<file path="src/rtl/fetch_unit.sv">
// LEGv8 instruction fetch stage: holds the PC, issues one-outstanding reads to
// instruction memory and hands each instruction to decode over valid/ready.
module fetch_unit #(
    parameter int             N        = 64,
    parameter logic [N-1:0]   RESET_PC = '0
) (
    input  logic          clk,
    input  logic          reset,
    input  logic          pc_src,
    input  logic [N-1:0]  branch_target,
    output logic          imem_req,
    output logic [N-1:0]  imem_addr,
    input  logic          imem_ready,
    input  logic          imem_rvalid,
    input  logic [31:0]   imem_rdata,
    output logic          instr_valid,
    input  logic          instr_ready,
    output logic [31:0]   instr,
    output logic [N-1:0]  pc_out,
    output logic [10:0]   op
);

    // state | meaning
    // IDLE  | one cycle after reset before the first request
    // FETCH | imem_req high, waiting for memory to accept PC
    // WAIT  | request accepted, waiting for read data
    // HOLD  | instruction presented to decode, waiting for instr_ready
    typedef enum logic [1:0] {IDLE, FETCH, WAIT, HOLD} state_t;

    state_t        state, state_nxt;
    logic [N-1:0]  pc, pc_nxt;
    logic [N-1:0]  pc_req, pc_req_nxt;
    logic [N-1:0]  pc_out_nxt;
    logic [N-1:0]  target;
    logic [31:0]   instr_nxt;
    logic          drop, drop_nxt;
    logic          valid_nxt;

    assign target    = {branch_target[N-1:2], 2'b00};
    assign imem_req  = (state == FETCH);
    assign imem_addr = pc;
    assign op        = instr[31:21];

    always_ff @(posedge clk or negedge reset) begin
        if (!reset) begin
            state       <= IDLE;
            pc          <= RESET_PC;
            pc_req      <= '0;
            drop        <= 1'b0;
            instr_valid <= 1'b0;
            instr       <= '0;
            pc_out      <= '0;
        end else begin
            state       <= state_nxt;
            pc          <= pc_nxt;
            pc_req      <= pc_req_nxt;
            drop        <= drop_nxt;
            instr_valid <= valid_nxt;
            instr       <= instr_nxt;
            pc_out      <= pc_out_nxt;
        end
    end

    always_comb begin
        state_nxt  = state;
        pc_nxt     = pc_src ? target : pc;
        pc_req_nxt = pc_req;
        drop_nxt   = drop;
        valid_nxt  = instr_valid;
        instr_nxt  = instr;
        pc_out_nxt = pc_out;

        case (state)
            IDLE: state_nxt = FETCH;
            FETCH: begin
                if (imem_ready) begin
                    pc_req_nxt = pc;
                    state_nxt  = WAIT;
                    // a redirect in the accept cycle still sends the old address; its data is stale
                    drop_nxt   = pc_src;
                    if (!pc_src)
                        pc_nxt = pc + N'(4);
                end
            end
            WAIT: begin
                if (imem_rvalid) begin
                    drop_nxt = 1'b0;
                    if (drop || pc_src) begin
                        state_nxt = FETCH;
                    end else begin
                        instr_nxt  = imem_rdata;
                        pc_out_nxt = pc_req;
                        valid_nxt  = 1'b1;
                        state_nxt  = HOLD;
                    end
                end else if (pc_src) begin
                    drop_nxt = 1'b1;
                end
            end
            HOLD: begin
                if (pc_src || instr_ready) begin
                    valid_nxt = 1'b0;
                    state_nxt = FETCH;
                end
            end
            default: state_nxt = IDLE;
        endcase
    end

endmodule
</file>
<file path="config.mk">
export PLATFORM = ihp-sg13g2
export DESIGN_NAME = fetch_unit
export DESIGN_NICKNAME = d
export VERILOG_FILES = /design/src/rtl/fetch_unit.sv
export SDC_FILE = /design/constraint.sdc
export NUM_CORES = 1
export LEC_CHECK = 0
export BUFFER_PORTS_ARGS = -buffer_cell sg13g2_buf_2
export CORE_MARGIN = 25
export CORE_UTILIZATION = 58
export CTS_BUF_LIST = sg13g2_buf_4 sg13g2_buf_8 sg13g2_buf_16
export CTS_CLUSTER_DIAMETER = 50
export CTS_CLUSTER_SIZE = 7
export DETAILED_ROUTE_END_ITERATION = 7
export MAX_ROUTING_LAYER = Metal4
export PLACE_DENSITY = 0.88
export SLEW_MARGIN = 20
export SYNTH_ARGS = -nofsm -noshare
export SYNTH_HDL_FRONTEND = slang
export SYNTH_SLANG_ARGS = --single-unit
</file>
<file path="constraint.sdc">
create_clock -name clk -period 4.7 [get_ports clk]
set_input_delay 0.47 -clock clk [delete_from_list [all_inputs] [get_ports clk]]
set_output_delay 0.47 -clock clk [all_outputs]
set_load 0.02 [all_outputs]
</file>
<file path="ihp-sg13g2_excerpts/config.mk">
# Some lines of ihp-sg13g2/config.mk
# A value set with ?= is a default, which the design's own settings replace.
export DONT_USE_CELLS += \
sg13g2_lgcp_1 \
sg13g2_sighold \
sg13g2_slgcp_1 \
sg13g2_dfrbp_2
export IO_PLACER_V ?= Metal2
export IO_PLACER_H ?= Metal3
export CORE_MARGIN ?= 17.5
export PLACE_DENSITY ?= 0.65
export MIN_ROUTING_LAYER    ?= Metal2
export MAX_ROUTING_LAYER    ?= Metal5
</file>
<file path="ihp-sg13g2_excerpts/tech.lef">
# Some lines of ihp-sg13g2/lef/sg13g2_tech.lef
LAYER Metal2
  TYPE ROUTING ;
  DIRECTION VERTICAL ;
  PITCH 0.48 ;
  WIDTH 0.20 ;
END Metal2
LAYER Metal3
  TYPE ROUTING ;
  DIRECTION HORIZONTAL ;
  PITCH 0.42 ;
  WIDTH 0.20 ;
END Metal3
LAYER Metal4
  TYPE ROUTING ;
  DIRECTION VERTICAL ;
  PITCH 0.48 ;
  WIDTH 0.20 ;
END Metal4
LAYER Metal5
  TYPE ROUTING ;
  DIRECTION HORIZONTAL ;
  PITCH 0.42 ;
  WIDTH 0.20 ;
END Metal5
# Some lines of ihp-sg13g2/lef/sg13g2_stdcell.lef
SITE CoreSite
  CLASS CORE ;
  SIZE 0.48 BY 3.78 ;
END CoreSite
</file>
<file path="ihp-sg13g2_excerpts/setRC.tcl">
# Some lines of ihp-sg13g2/setRC.tcl
# Resistance in kohm and capacitance in pF, per um of wire. Final timing uses extracted values instead.
set_layer_rc -layer Metal2 -resistance 2.53519E-03 -capacitance 1.69121E-04
set_layer_rc -layer Metal3 -resistance 1.54329E-03 -capacitance 1.82832E-04
set_layer_rc -layer Metal4 -resistance 6.31424E-04 -capacitance 1.66454E-04
set_layer_rc -layer Metal5 -resistance 6.84051E-04 -capacitance 8.57431E-05
set_wire_rc -signal -resistance 2.07259E-03 -capacitance 1.73072E-04
set_wire_rc -clock -resistance 2.48603E-03 -capacitance 1.44812E-04
</file>
<file path="ihp-sg13g2_excerpts/cells.lib">
/* An excerpt, not the whole library; the values are those that the flow read. Cells: for some kinds
   of gate, the type with the most instances after synthesis of the first run. Some cells of the
   worst setup path after layout of the first run are included. Delay tables are given for some arcs
   of that path, cut to the rows and columns near its slews and loads. The other tables are samples,
   cut to their first index points. Other cells, attributes and tables are omitted. */
/* ihp-sg13g2/lib/sg13g2_stdcell_typ_1p20V_25C.lib */
library (sg13g2_stdcell_typ_1p20V_25C) {
  delay_model : table_lookup;
  capacitive_load_unit (1,pf);
  leakage_power_unit : "1pW";
  time_unit : "1ns";
  voltage_unit : "1V";
  nom_temperature : 25;
  nom_voltage : 1.2;
  operating_conditions (sg13g2_stdcell_typ_1p20V_25C) {
    process : 1;
    temperature : 25;
    voltage : 1.2;
  }
  lu_table_template (TIMING_DELAY_7x7ds1) {
    variable_1 : input_net_transition;
    variable_2 : total_output_net_capacitance;
  }
  power_lut_template (passive_POWER_7x1ds1) {
    variable_1 : input_transition_time;
  }
  cell (sg13g2_buf_1) {
    area : 7.2576;
    cell_leakage_power : 110.317;
    pin (X) {
      direction : "output";
      function : "A";
      timing () {
        related_pin : "A";
        timing_sense : positive_unate;
        timing_type : combinational;
        cell_fall (TIMING_DELAY_7x7ds1) {
          index_1 ("0.0186, 0.0966, 0.174");
          index_2 ("0.0234, 0.039, 0.0648, 0.108");
          values ( \
            "0.107891, 0.142774, 0.200168, 0.296146", \
            "0.142136, 0.177085, 0.234525, 0.330515", \
            "0.163464, 0.198522, 0.256115, 0.352066" \
          );
        }
      }
    }
    pin (A) {
      direction : "input";
      capacitance : 0.00226339;
      rise_capacitance : 0.00229273;
      fall_capacitance : 0.00223405;
    }
  }
  cell (sg13g2_dfrbpq_1) {
    area : 48.9888;
    cell_leakage_power : 510.516;
    pin (Q) {
      direction : "output";
      function : "IQ";
      timing () {
        related_pin : "CLK";
        timing_sense : non_unate;
        timing_type : rising_edge;
        cell_rise (TIMING_DELAY_7x7ds1) {
          index_1 ("0.0186, 0.0966");
          index_2 ("0.039, 0.0648");
          values ( \
            "0.264872, 0.336742", \
            "0.303134, 0.374646" \
          );
        }
      }
    }
    pin (CLK) {
      direction : "input";
      capacitance : 0.00276968;
      rise_capacitance : 0.00296935;
      fall_capacitance : 0.00253673;
      internal_power () {
        rise_power (passive_POWER_7x1ds1) {
          index_1 ("0.0186, 0.0966");
          values ( \
            "0.0110468, 0.0106605" \
          );
        }
      }
    }
    pin (D) {
      direction : "input";
      capacitance : 0.00141962;
      rise_capacitance : 0.00140953;
      fall_capacitance : 0.00142972;
    }
    pin (RESET_B) {
      direction : "input";
      capacitance : 0.00508666;
      rise_capacitance : 0.00509659;
      fall_capacitance : 0.00507838;
    }
    ff (IQ,IQN) {
      clear : "RESET_B'";
      clocked_on : "CLK";
      next_state : "D";
    }
  }
  cell (sg13g2_mux2_1) {
    area : 18.144;
    cell_leakage_power : 246.339;
    pin (X) {
      direction : "output";
      function : "(!S*A0)+(S*A1)";
    }
    pin (A0) {
      direction : "input";
      capacitance : 0.00278055;
      rise_capacitance : 0.00282301;
      fall_capacitance : 0.00273808;
    }
    pin (A1) {
      direction : "input";
      capacitance : 0.00288461;
      rise_capacitance : 0.0029269;
      fall_capacitance : 0.00284232;
    }
    pin (S) {
      direction : "input";
      capacitance : 0.00505031;
      rise_capacitance : 0.00509659;
      fall_capacitance : 0.00500403;
    }
  }
  cell (sg13g2_nand2_1) {
    area : 7.2576;
    cell_leakage_power : 81.2456;
    pin (Y) {
      direction : "output";
      function : "!(A*B)";
    }
    pin (A) {
      direction : "input";
      capacitance : 0.00288593;
      rise_capacitance : 0.00292764;
      fall_capacitance : 0.00284422;
    }
    pin (B) {
      direction : "input";
      capacitance : 0.00297812;
      rise_capacitance : 0.00309603;
      fall_capacitance : 0.0028602;
    }
  }
  cell (sg13g2_nand4_1) {
    area : 10.8864;
    pin (Y) {
      direction : "output";
      function : "!(A*B*C*D)";
      timing () {
        related_pin : "A";
        timing_sense : negative_unate;
        timing_type : combinational;
        cell_fall (TIMING_DELAY_7x7ds1) {
          index_1 ("0.0186, 0.0966, 0.174, 0.3294");
          index_2 ("0.001, 0.0234, 0.039");
          values ( \
            "0.0571422, 0.23621, 0.358715", \
            "0.0832838, 0.269501, 0.392465", \
            "0.101703, 0.302745, 0.426483", \
            "0.128065, 0.362824, 0.492718" \
          );
        }
      }
    }
    pin (A) {
      direction : "input";
      capacitance : 0.00287103;
      rise_capacitance : 0.00290247;
      fall_capacitance : 0.00283958;
    }
    pin (B) {
      direction : "input";
      capacitance : 0.00301034;
      rise_capacitance : 0.00310698;
      fall_capacitance : 0.00291369;
    }
    pin (C) {
      direction : "input";
      capacitance : 0.00302907;
      rise_capacitance : 0.00313842;
      fall_capacitance : 0.00291972;
    }
    pin (D) {
      direction : "input";
      capacitance : 0.00299934;
      rise_capacitance : 0.00312127;
      fall_capacitance : 0.00287742;
    }
  }
  cell (sg13g2_o21ai_1) {
    area : 9.072;
    cell_leakage_power : 126.64;
    pin (Y) {
      direction : "output";
      function : "!((A1+A2)*B1)";
    }
    pin (A1) {
      direction : "input";
      capacitance : 0.00337155;
      rise_capacitance : 0.00346418;
      fall_capacitance : 0.00327892;
    }
    pin (A2) {
      direction : "input";
      capacitance : 0.0033406;
      rise_capacitance : 0.00352754;
      fall_capacitance : 0.00315366;
    }
    pin (B1) {
      direction : "input";
      capacitance : 0.00320963;
      rise_capacitance : 0.00329962;
      fall_capacitance : 0.00311964;
    }
  }
  cell (sg13g2_or4_1) {
    area : 14.5152;
    pin (X) {
      direction : "output";
      function : "(A+B+C+D)";
      timing () {
        related_pin : "C";
        timing_sense : positive_unate;
        timing_type : combinational;
        cell_fall (TIMING_DELAY_7x7ds1) {
          index_1 ("0.0966, 0.174, 0.3294");
          index_2 ("0.001, 0.0234, 0.039");
          values ( \
            "0.191865, 0.279143, 0.320768", \
            "0.213231, 0.301363, 0.343039", \
            "0.247228, 0.338341, 0.380683" \
          );
        }
      }
    }
    pin (A) {
      direction : "input";
      capacitance : 0.00258785;
      rise_capacitance : 0.00260102;
      fall_capacitance : 0.00257468;
    }
    pin (B) {
      direction : "input";
      capacitance : 0.00249715;
      rise_capacitance : 0.00253225;
      fall_capacitance : 0.00246206;
    }
    pin (C) {
      direction : "input";
      capacitance : 0.00246439;
      rise_capacitance : 0.00251537;
      fall_capacitance : 0.00241342;
    }
    pin (D) {
      direction : "input";
      capacitance : 0.00238229;
      rise_capacitance : 0.00248657;
      fall_capacitance : 0.00227801;
    }
  }
}
</file>
After elaboration in Yosys (flattened, before gate mapping). Cells that the tools add are included. W data, S select, Z words.

Add/subtract/negate cells: 1. $mul: 0. Div/mod/pow operators: 0. Magnitude comparators: 0. Eq/ne operators: 8. Shift operators: 0. Muxes and demuxes: 17. Bitwise operators: 1. Reductions and logical operators: 10.

Operators with widths (number): $mux W64 (4); $add A64 B3 Y64 const B (1); $reduce_and A3 Y1 (3); $mux W2 (4); $pmux W2 S4 (1); $mux W1 (6); $ne A2 B2 Y1 const B (3); $eq A2 B2 Y1 const B (2); $pmux W1 S2 (2); $reduce_and A4 Y1 (1); $reduce_bool A2 Y1 (2); $ne A3 B3 Y1 const B (1); $eq A2 B1 Y1 const B (1); $logic_not A2 Y1 (1); $logic_or A1 B1 Y1 (2); $ne A2 B1 Y1 const B (1); $reduce_and A2 Y1 (1); $not A1 Y1 (1).

Register bits: 228. Bits in latches: 0. Bits in writable memories: 0. Memory bits (read-only): 0. Bits of input ports: 102. Output and inout bits: 173. Word-level logic and storage cells: 44. Memories kept: 0.

Longest topological paths before layout. Gate-level depths: netlist of the first run.

Word-level depth: 4. Gate-level depth with buffers: 10. Depth with buffers taken out: 5.

Worst setup path before layout of the first run. OpenSTA, ideal clock, no wires.

Path type: input-to-reg. Start point: input port imem_ready. End point: register pc[61], in the netlist imem_addr[61]. Setup time: 0.119 ns. Data arrival time: 1.550 ns. Path slack: 3.031 ns. Stages: 9. Cell sequence: nand3b_1 > buf_2 > or4_1 > buf_4 > or4_1 > buf_8 > buf_8 > or4_1 > nand3_1.

Longest elaborated chain between the ends: 2.

RTL lines: start, declared (line 13) `input logic imem_ready,`; $mux W64 (line 76) `if (imem_ready) begin`; $mux W64 (line 73) `case (state)`; net pc_nxt[61] (line 31) `logic [N-1:0] pc, pc_nxt;`; end signal, assigned (line 55) `pc <= pc_nxt;`; end, declared (line 31).

The timed path passes the listed nets, and every way through them passes these cells. A chain may end at the register's enable or synchronous reset.

Final worst setup path of the first run.
Start point: register pc[6], in the netlist imem_addr[6]. End point: register pc[51], in the netlist imem_addr[51].

Longest elaborated chain between the ends: 4.

RTL lines: $add A64 B3 Y64 (line 82) `pc_nxt = pc + N'(4);`; $mux W64 (line 81) `if (!pc_src)`; $mux W64 (line 76); $mux W64 (line 73); net pc_nxt[51] (line 31).

The timed path passes the listed nets, and every way through them passes these cells.

The excerpt's cells in the synthesized netlist of the first run.
Instances and area: dfrbpq_1 (number 228, area 11169.4 um^2); mux2_1 (number 157, area 2848.6 um^2); nand2_1 (number 79, area 573.4 um^2); o21ai_1 (number 66, area 598.8 um^2); buf_1 (number 63, area 457.2 um^2); or4_1 (number 20, area 290.3 um^2); nand4_1 (number 18, area 196.0 um^2); types not in the excerpt (22) (number 218, area 2340.3 um^2); all cells (number 849, area 18474.0 um^2).

Cell delays on the worst setup path of the routed design of the first run. With extracted wires. A load is pins plus wire; the timer also models wire resistance, so a delay can differ from the table's value at that load.

Path type: reg-to-reg. Clock arrival at the launching flip-flop: 0.2964 ns.

Arc by arc: dfrbpq_1 (timing arc CLK to Q, transitions rise to rise, input wire delay 0.0000 ns, slew at the input 0.0239 ns, load capacitance 0.0402 pF, cell delay 0.2701 ns, output arrival 0.5665 ns); nand4_1 (timing arc A to Y, transitions rise to fall, input wire delay 0.0012 ns, slew at the input 0.1680 ns, load capacitance 0.0300 pF, cell delay 0.3517 ns, output arrival 0.9195 ns); or4_1 (timing arc A to X, transitions fall to fall, input wire delay 0.0009 ns, slew at the input 0.3538 ns, load capacitance 0.0210 pF, cell delay 0.3426 ns, output arrival 1.2630 ns); or4_1 (timing arc B to X, transitions fall to fall, input wire delay 0.0006 ns, slew at the input 0.1086 ns, load capacitance 0.0127 pF, cell delay 0.2563 ns, output arrival 1.5199 ns); buf_1 (timing arc A to X, transitions fall to fall, input wire delay 0.0003 ns, slew at the input 0.0730 ns, load capacitance 0.0429 pF, cell delay 0.1746 ns, output arrival 1.6947 ns); buf_1 (timing arc A to X, transitions fall to fall, input wire delay 0.0011 ns, slew at the input 0.1377 ns, load capacitance 0.0351 pF, cell delay 0.1795 ns, output arrival 1.8753 ns); or4_1 (timing arc C to X, transitions fall to fall, input wire delay 0.0001 ns, slew at the input 0.1146 ns, load capacitance 0.0054 pF, cell delay 0.2139 ns, output arrival 2.0892 ns); nand3_1 (timing arc B to Y, transitions fall to rise, input wire delay 0.0001 ns, slew at the input 0.0486 ns, load capacitance 0.0022 pF, cell delay 0.0438 ns, output arrival 2.1330 ns).

Data arrival time: 2.1330 ns. Data required time: 4.8772 ns. Path slack: 2.7441 ns.

==> results of run 1 <==
## routing by layer
layer,GRT usage [%],vias to the layer above,part of all wire [%]
Metal1,-,3852,-
Metal5,-,-,0
Metal3,15.5,226,42
Metal4,0.287,0,3.1
Metal2,28.0,3764,55
## power by group through the flow
| stage | logic, mW | clock network, mW | registers (mW) |
|---|---|---|---|
| floorplan | 0.572 | 0 | 3.98 |
| detailed placement | 1.33 | 0 | 3.83 |
| finish | 1.34 | 2.01 | 3.83 |
| CTS | 1.36 | 2.02 | 3.83 |
| global route | 1.43 | 2.09 | 3.89 |
| global placement | 1.30 | 0 | 3.80 |
## worst register-to-register path, stage delays in order (launching register included)
cell	delay, ps
dfrbpq_1	270
nand4_1	350
or4_1	340
or4_1	260
buf_1	170
buf_1	180
or4_1	210
nand3_1	40
## kinds of logic (layout without fill, tap and decap cells)
logic type,count (synthesis),in the layout,share of synthesized area (%)
buffers and inverters,92,441,4.08
AOI/OAI and AO/OA,78,78,3.97
and+or+nand+nor,254,254,12.9
DFF,228,228,60.5
xor gates and xnor gates,40,40,3.14
muxes,157,157,15.4
## final cells by class
class	count	area, sq um
Sequential cell	228	11200
Clock buffer	50	2050
Clock inverter	4	27.2
Fill cell	1164	7810
Inverter	18	98.0
Multi-Input combinational cell	529	6550
Timing Repair Buffer	369	3170
## cell usage after synthesis (all sizes together)
cell | count | area share (%)
dfrbpq | 228 | 60
mux2 | 157 | 15
nand2 | 79 | 3.1
buf | 74 | 3.5
o21ai | 66 | 3.2
nand3 | 36 | 1.8
xnor2 | 28 | 2.2
nor2b | 22 | 1.1
nor4 | 21 | 1.4
nor2 | 20 | 0.79
or4 | 20 | 1.6
inv | 18 | 0.53
nand4 | 18 | 1.1
xor2 | 12 | 0.94
nor3 | 11 | 0.54
a22oi | 6 | 0.35
and2 | 6 | 0.29
or2 | 6 | 0.29
and3 | 5 | 0.34
a21o | 4 | 0.27
or3 | 4 | 0.27
and4 | 3 | 0.24
a21oi | 2 | 0.098
nand2b | 2 | 0.098
nand3b | 1 | 0.069
## through the flow
| stage | cells | total power [mW] | hold WS (ps) | worst slack [ps] | util (%) |
|---|---|---|---|---|---|
| finish | 1198 | 7.19 | 279 | 2740 | 74.7 |
| global placement | 1144 | 5.10 | 270 | 2520 | 68.0 |
| CTS | 1198 | 7.21 | 283 | 2750 | 74.7 |
| floorplan | 849 | 4.55 | 262 | 3030 | - |
| global route | 1198 | 7.41 | 300 | 2600 | 74.7 |
| detailed placement | 1144 | 5.16 | 276 | 2490 | 68.0 |
## flip-flops by register name, summed over array words and instances, names as in the netlist
name and flops:
imem_addr 64, state 2, drop 1, pc_req 64, pc_out 64, instr 32
instr_valid 1
## final timing paths
check,start,end,slack (ps),cells after the start
max,imem_addr[6]$_DFF_PN0_,imem_addr[51]$_DFF_PN0_,2740,7
min,pc_req[47]$_DFFE_PN0P_,pc_req[47]$_DFFE_PN0P_,280,2
max reg2reg,imem_addr[6]$_DFF_PN0_,imem_addr[51]$_DFF_PN0_,2740,7
min reg2reg,pc_req[47]$_DFFE_PN0P_,pc_req[47]$_DFFE_PN0P_,280,2
max in group asynchronous,reset,instr[18]$_DFFE_PN0P_,2960,6
min in group asynchronous,reset,pc_req[35]$_DFFE_PN0P_,430,1
==> summary.md, run 1 <==
| Metric | Value |
|---|---|
| Largest net degree at the start of global routing | 9 |
| CTS clock-pin slew for the worst setup and hold paths | 20 ps |
| N_taps | 0 |
| Num ports | 275 |
| Nature of the critical path endpoint | flop |
| HPWL Detailed | 31600 um |
| Die height | 228 um |
| TritonCTS clock tree | built |
| Initial antenna violation count | 0 |
| Max-slew violations | 0 |
| Tmin final | 1960 ps |
| Die extent in x | 228 um |
| CTS Buf Count | 43 |
| Wl on Metal2 | 23400 um |
| DR vias | 7842 |
| Worst path most repeated cell | or4_1 |
| Syn Std Cell Area | 18500 sq um |
| Average size of a mapped cell | 21.8 sq um |
| # DRC | 0 |
| Clk Latency, worst-skew pair | 300 ps |
| Yosys reg bits | 228 |
| Critical-path cell list | nand4_1 > or4_1 > or4_1 > buf_1 > buf_1 > or4_1 > nand3_1 |
| GPL Wtd Cong | 0.761 |
| Area delta synth->final | 24.9% |
| H-tree Lvls | 3 |
| Worst slew margin | 76.9% |
| Routed Antenna Nets | 0 |
| Final Skew | 11.1 ps |
| Max incr delay on CP | 350 ps |
| Vias/cell | 6.55 |
| Clock power share | 28.0% |
| P_sw | 1.61 mW |
| Starting Density | 59.8% |
| Slowest-stage cell, CP | nand4_1 |
| Routed len/inst | 35.6 um |
| Row cnt | 46 |
| Finished Cell Area | 23100 sq um |
| Delay-heaviest family, CP | simple AND/OR/NAND/NOR gates |
| Hold_buf cts | 0 |
| Clock Tree Root | buf_8 |
| Buffers on Ports | 272 |
| Critical path class | reg -> reg |
| GRT Overall Usage | 14.7% |
| Critical Path AT | 2130 ps |
| Slew at the pin closest to its max-slew limit | 580 ps |
| Outcome | complete, no violations |
| Share of cells above drive strength 1 | 27.4% |
| RSZ-0062 raised after global routing | no |
| Net Sw Frac | 22.4% |
| Grt total ovfl | 0 |
| P_leak | 700 nW |
| Comb power frac | 18.7% |
| Metal3 wire len | 18000 um |
| Syn Nets | 951 |
| Routed wire length | 42700 um |
| Post-CTS sizing | 0 |
| Final #Nets | 1291 |
| Netlist cell types | 29 |
| Commonest non-fill, non-tap cell in the layout | buf_2 |
| Worst Hold Class | reg -> reg |
| Sequential Power Share | 53.3% |
| Max Fclk | 511 MHz |
| Most frequent cells in the layout | buf_2, dfrbpq_1, mux2_1, buf_1, nand2_1 |
| Final worst-path cycle share | 41.6% |
| Clk buf depth | 3 |
| CP bufs+invs | 2 |
| CTS Sinks | 228 |
| Peak supply drop | 2890 uV |
| Final setup fails | 0 |
| Placement-stage cell area | 21000 sq um |
| Final Hold Violating Endpoints | 0 |
| Sequential fraction of the synthesis area | 60.5% |
| Worst Path Required | 4880 ps |
| Global-route wire length before repair | 62800 um |
| Maxcap violations | 0 |
| Core area | 30900 sq um |
| PD cells | 312 nW/um^2 |
| Startpoint Class | flop |
| Post-CTS Setup Repair Bufs | 0 |
| Ys Warns | 1 |
| Die area | 52200 sq um |
| Ant diodes | 0 |
| Setup TNS | 0 ps |
| CP max FO | 8 |
| Detail Route Metal4 WL | 1300 um |
| DR iter-0 viols | 432 |
| P_int | 5.58 mW |
| Drt pass-1 iters | 4 |
| Mapped Cells | 849 |
| Max-fanout violation count | 0 |
| Number of global-route vias before repair | 7830 |
No activity file was read; power rests on OpenSTA's default activity.
==> run 2, diff against run 1 <==
--- a/config.mk
+++ b/config.mk
@@ -5,15 +5,16 @@
 export SDC_FILE = /design/constraint.sdc
 export NUM_CORES = 1
 export LEC_CHECK = 0
+export ABC_AREA = 1
 export BUFFER_PORTS_ARGS = -buffer_cell sg13g2_buf_2
 export CORE_MARGIN = 25
-export CORE_UTILIZATION = 58
+export CORE_UTILIZATION = 54
 export CTS_BUF_LIST = sg13g2_buf_4 sg13g2_buf_8 sg13g2_buf_16
 export CTS_CLUSTER_DIAMETER = 50
 export CTS_CLUSTER_SIZE = 7
 export DETAILED_ROUTE_END_ITERATION = 7
 export MAX_ROUTING_LAYER = Metal4
-export PLACE_DENSITY = 0.88
+export PLACE_DENSITY = 0.82
 export SLEW_MARGIN = 20
 export SYNTH_ARGS = -nofsm -noshare
 export SYNTH_HDL_FRONTEND = slang
==> constraint.sdc (replaced) <==
create_clock -name clk -period 1.85 [get_ports clk]
set_input_delay 0.185 -clock clk [delete_from_list [all_inputs] [get_ports clk]]
set_output_delay 0.185 -clock clk [all_outputs]
set_load 0.02 [all_outputs]
==> summary.md, run 2 <==
| Metric | Value |
|---|---|
| HPWL Detailed | 36200 um (+15%) |
| Syn Std Cell Area | 18600 sq um (+0.65%) |
| Share of cells above drive strength 1 | 27.3% (-0.046 points) |
| P_leak | 771 nW (+10%) |
| Ant diodes | 0 (unchanged) |
| Setup TNS | -422 ps (-422 ps) |
| Vias/cell | 5.99 (-8.5%) |
| Routed Antenna Nets | 0 (unchanged) |
| Worst Hold Class | in -> reg |
| Drt pass-1 iters | 5 (+1) |
| Most frequent cells in the layout | buf_2, dfrbpq_1, nand2_1, buf_1, inv_1 |
| CP max FO | 4 (-4) |
| Final worst-path cycle share | 104% (+62 points) |
| Number of global-route vias before repair | 9339 (+19%) |
| Num ports | 275 (unchanged) |
| Synth cell count leaders | dfrbpq_1, nand2_1, inv_1 |
| N_taps | 0 (unchanged) |
| GPL Wtd Cong | 0.721 (-5.2%) |
| RSZ-0062 raised after global routing | yes |
| Worst slew margin | 83.9% (+7.1 points) |
| Netlist cell types | 28 (-3.4%) |
| Final #Nets | 1590 (+23%) |
| Clk buf depth | 3 (unchanged) |
| Critical path class | reg -> reg |
| Worst hold path depth | 3 (+1) |
| Mapped Cells | 1048 (+23%) |
| Hold_buf cts | 0 (unchanged) |
| Max Fclk | 522 MHz (+2.1%) |
| Violations in the final reports | setup timing |
| Critical Path AT | 2100 ps (-30 ps) |
| Flop2flop setup slack | -70 ps (-2810 ps) |
| Grt total ovfl | 0 (unchanged) |
| Ys Warns | 1 (unchanged) |
| Final hold slack | 56.8 ps (-223 ps) |
| # DRC | 0 (unchanged) |
| Routed len/inst | 30.9 um (-13%) |
| Clock Tree Root | buf_8 |
| H-tree Lvls | 3 (unchanged) |
| Max-fanout violation count | 0 (unchanged) |
| Commonest non-fill, non-tap cell in the layout | buf_2 |
| Buffers on Ports | 272 (unchanged) |
| Largest net degree at the start of global routing | 9 (unchanged) |
| Slew at the pin closest to its max-slew limit | 403 ps (-177 ps) |
| PD cells | 769 nW/um^2 (+150%) |
| Startpoint Class | flop |
| Outcome | complete, but fails checks |
| Final setup fails | 12 (+12) |
| Area delta synth->final | 30.7% |
| Die height | 236 um (+3.1%) |
| Syn Nets | 1150 (+21%) |
| GRT Overall Usage | 14.9% (+0.23 points) |
| Final Hold Violating Endpoints | 0 (unchanged) |
| Worst R2R Path Depth | 16 (+9) |
| CTS Sinks | 228 (unchanged) |
| Post-synth top area share | 60.1% (-0.39 points) |
| Nature of the critical path endpoint | flop |
| Initial antenna violation count | 0 (unchanged) |
| Worst setup margin | -65.9 ps (-2810 ps) |
| Worst Setup EP | imem_addr[53]$_DFF_PN0_ |
| Die area | 55500 sq um (+6.3%) |
| Post-layout util | 72.5% (-2.2 points) |
| CTS Buf Count | 45 (+4.7%) |
| Count leader, synth | dfrbpq_1 |
| Pre-CTS setup slack | -153 ps (-2650 ps) |
| Global-route wire length before repair | 68300 um (+8.7%) |
| Sequential fraction of the synthesis area | 60.1% (-0.39 points) |
| DR iter-0 viols | 668 (+55%) |
| Row cnt | 48 (+4.3%) |
| Worst r2r src | imem_addr[2]$_DFF_PN0_ |
| TritonCTS clock tree | built |
| DR vias | 8984 (+15%) |
| Synth Flop Type | dfrbpq_1 |
| Routed wire length | 46400 um (+8.5%) |
| Core area | 33500 sq um (+8.6%) |
| Worst Path Required | 2030 ps (-2850 ps) |
| Max-slew violations | 0 (unchanged) |
| Final Skew | 11.7 ps (+0.591 ps) |
| Die extent in x | 236 um (+3.1%) |
| Tmin final | 1920 ps (-39.9 ps) |
| Yosys reg bits | 228 (unchanged) |
| Clk Latency, worst-skew pair | 300 ps (about the same) |
| CTS clock-pin slew for the worst setup and hold paths | 20 ps (about the same) |
| Post-synth top area cell | dfrbpq_1 |
| RR Endpoint | imem_addr[53]$_DFF_PN0_ |
| Average size of a mapped cell | 17.7 sq um (-18%) |
| Peak supply drop | 8320 uV (+190%) |
| Maxcap violations | 0 (unchanged) |
| Starting Density | 55.5% (-4.4 points) |
| Critical Path Start | imem_addr[2]$_DFF_PN0_ |
| Synth top area cells | dfrbpq_1, mux2_1, nand2_1 |
## run 2: cell types whose count changed in the layout (fill, tap and decap cells not counted), sizes merged, moves of 16 or more
| cell | delta |
|---|---|
| mux2 | -67 |
| inv | +102 |
| a22oi | +16 |
| nand2 | +114 |
| nor4 | -17 |
| xnor2 | -20 |
| buf | +83 |
| a21oi | +21 |
| or4 | -20 |
| nand3 | +24 |
| nor2 | +60 |
| o21ai | +36 |
## run 2: how the worst min path moves through the flow
stage,start,endpoint
floorplan,pc_req[0]$_DFFE_PN0P_,pc_req[0]$_DFFE_PN0P_
global placement,imem_addr[0]$_DFFE_PN0P_,imem_addr[0]$_DFFE_PN0P_
detailed placement,pc_out[59]$_DFFE_PN0P_,pc_out[59]$_DFFE_PN0P_
CTS,branch_target[11],imem_addr[11]$_DFF_PN0_
global route,branch_target[8],imem_addr[8]$_DFF_PN0_
finish,branch_target[11],imem_addr[11]$_DFF_PN0_
## run 2: final cells by class
class | count | area (sq um)
Clock buffer | 49 | 2030
Clock inverter | 10 | 72.6
Fill cell | 1447 | 9230
Inverter | 114 | 626
Multi-Input combinational cell | 646 | 6510
Sequential cell | 228 | 11200
Timing Repair Buffer | 453 | 3880
## run 2: power by group
| part | internal [mW] | switching (mW) | total, mW |
|---|---|---|---|
| clock network | 3.51 | 1.62 | 5.13 |
| registers | 9.03 | 0.638 | 9.67 |
| logic | 1.61 | 2.27 | 3.88 |
| total | 14.2 | 4.53 | 18.7 |
## run 2: worst max-delay path: stages (launching register included)
cell,delay [ps]
dfrbpq_1,180
nand2_2,70
nor2_2,90
nand2_2,80
nor3_2,130
nand4_1,170
nor3_2,110
nand4_1,150
buf_4,130
nor2_2,80
buf_1,110
nand2_2,70
nor2_2,130
nand3_1,140
nand2_1,60
nand3_1,70
nand2_1,40
## run 2: repair_timing
| item | in CTS | in global routing |
|---|---|---|
| gates cloned | 0 | 0 |
| setup buffers | 20 | 16 |
| pin swaps | 14 | 30 |
| resized for setup | 18 | 32 |
| endpoints found under the setup margin | 18 | 27 |
## run 2: cell families (layout without fill, tap and decap cells)
family / count (synthesis) / in the layout / share of synthesized area, %
AO/OA/AOI/OAI: 150 / 150 / 7.60
XOR/XNOR: 9 / 9 / 0.703
buffers and inverters: 174 / 626 / 5.70
flip-flops: 228 / 228 / 60.1
multiplexers: 90 / 90 / 8.79
AND/OR/NAND/NOR: 397 / 397 / 17.1
## run 2: metal layers
metal   share of wire [%]  track usage [%]  up-vias  wire [um]
Metal1                  -                -     4529          -
Metal2                 52             27.2     4153      24200
Metal3                 43             16.4      302      19800
Metal4                5.1            0.688        0       2360
Metal5                  0                -        -          0
## run 2: through the flow
stage / area [sq um] / instances / power [mW]
3_3_place_gp: 21700 / 1409 / 13.4
2_1_floorplan: 18600 / 1048 / 11.8
3_5_place_dp: 21700 / 1409 / 13.6
5_1_grt: 24300 / 1500 / 19.4
4_1_cts: 24100 / 1488 / 18.7
6_report: 24300 / 1500 / 18.7
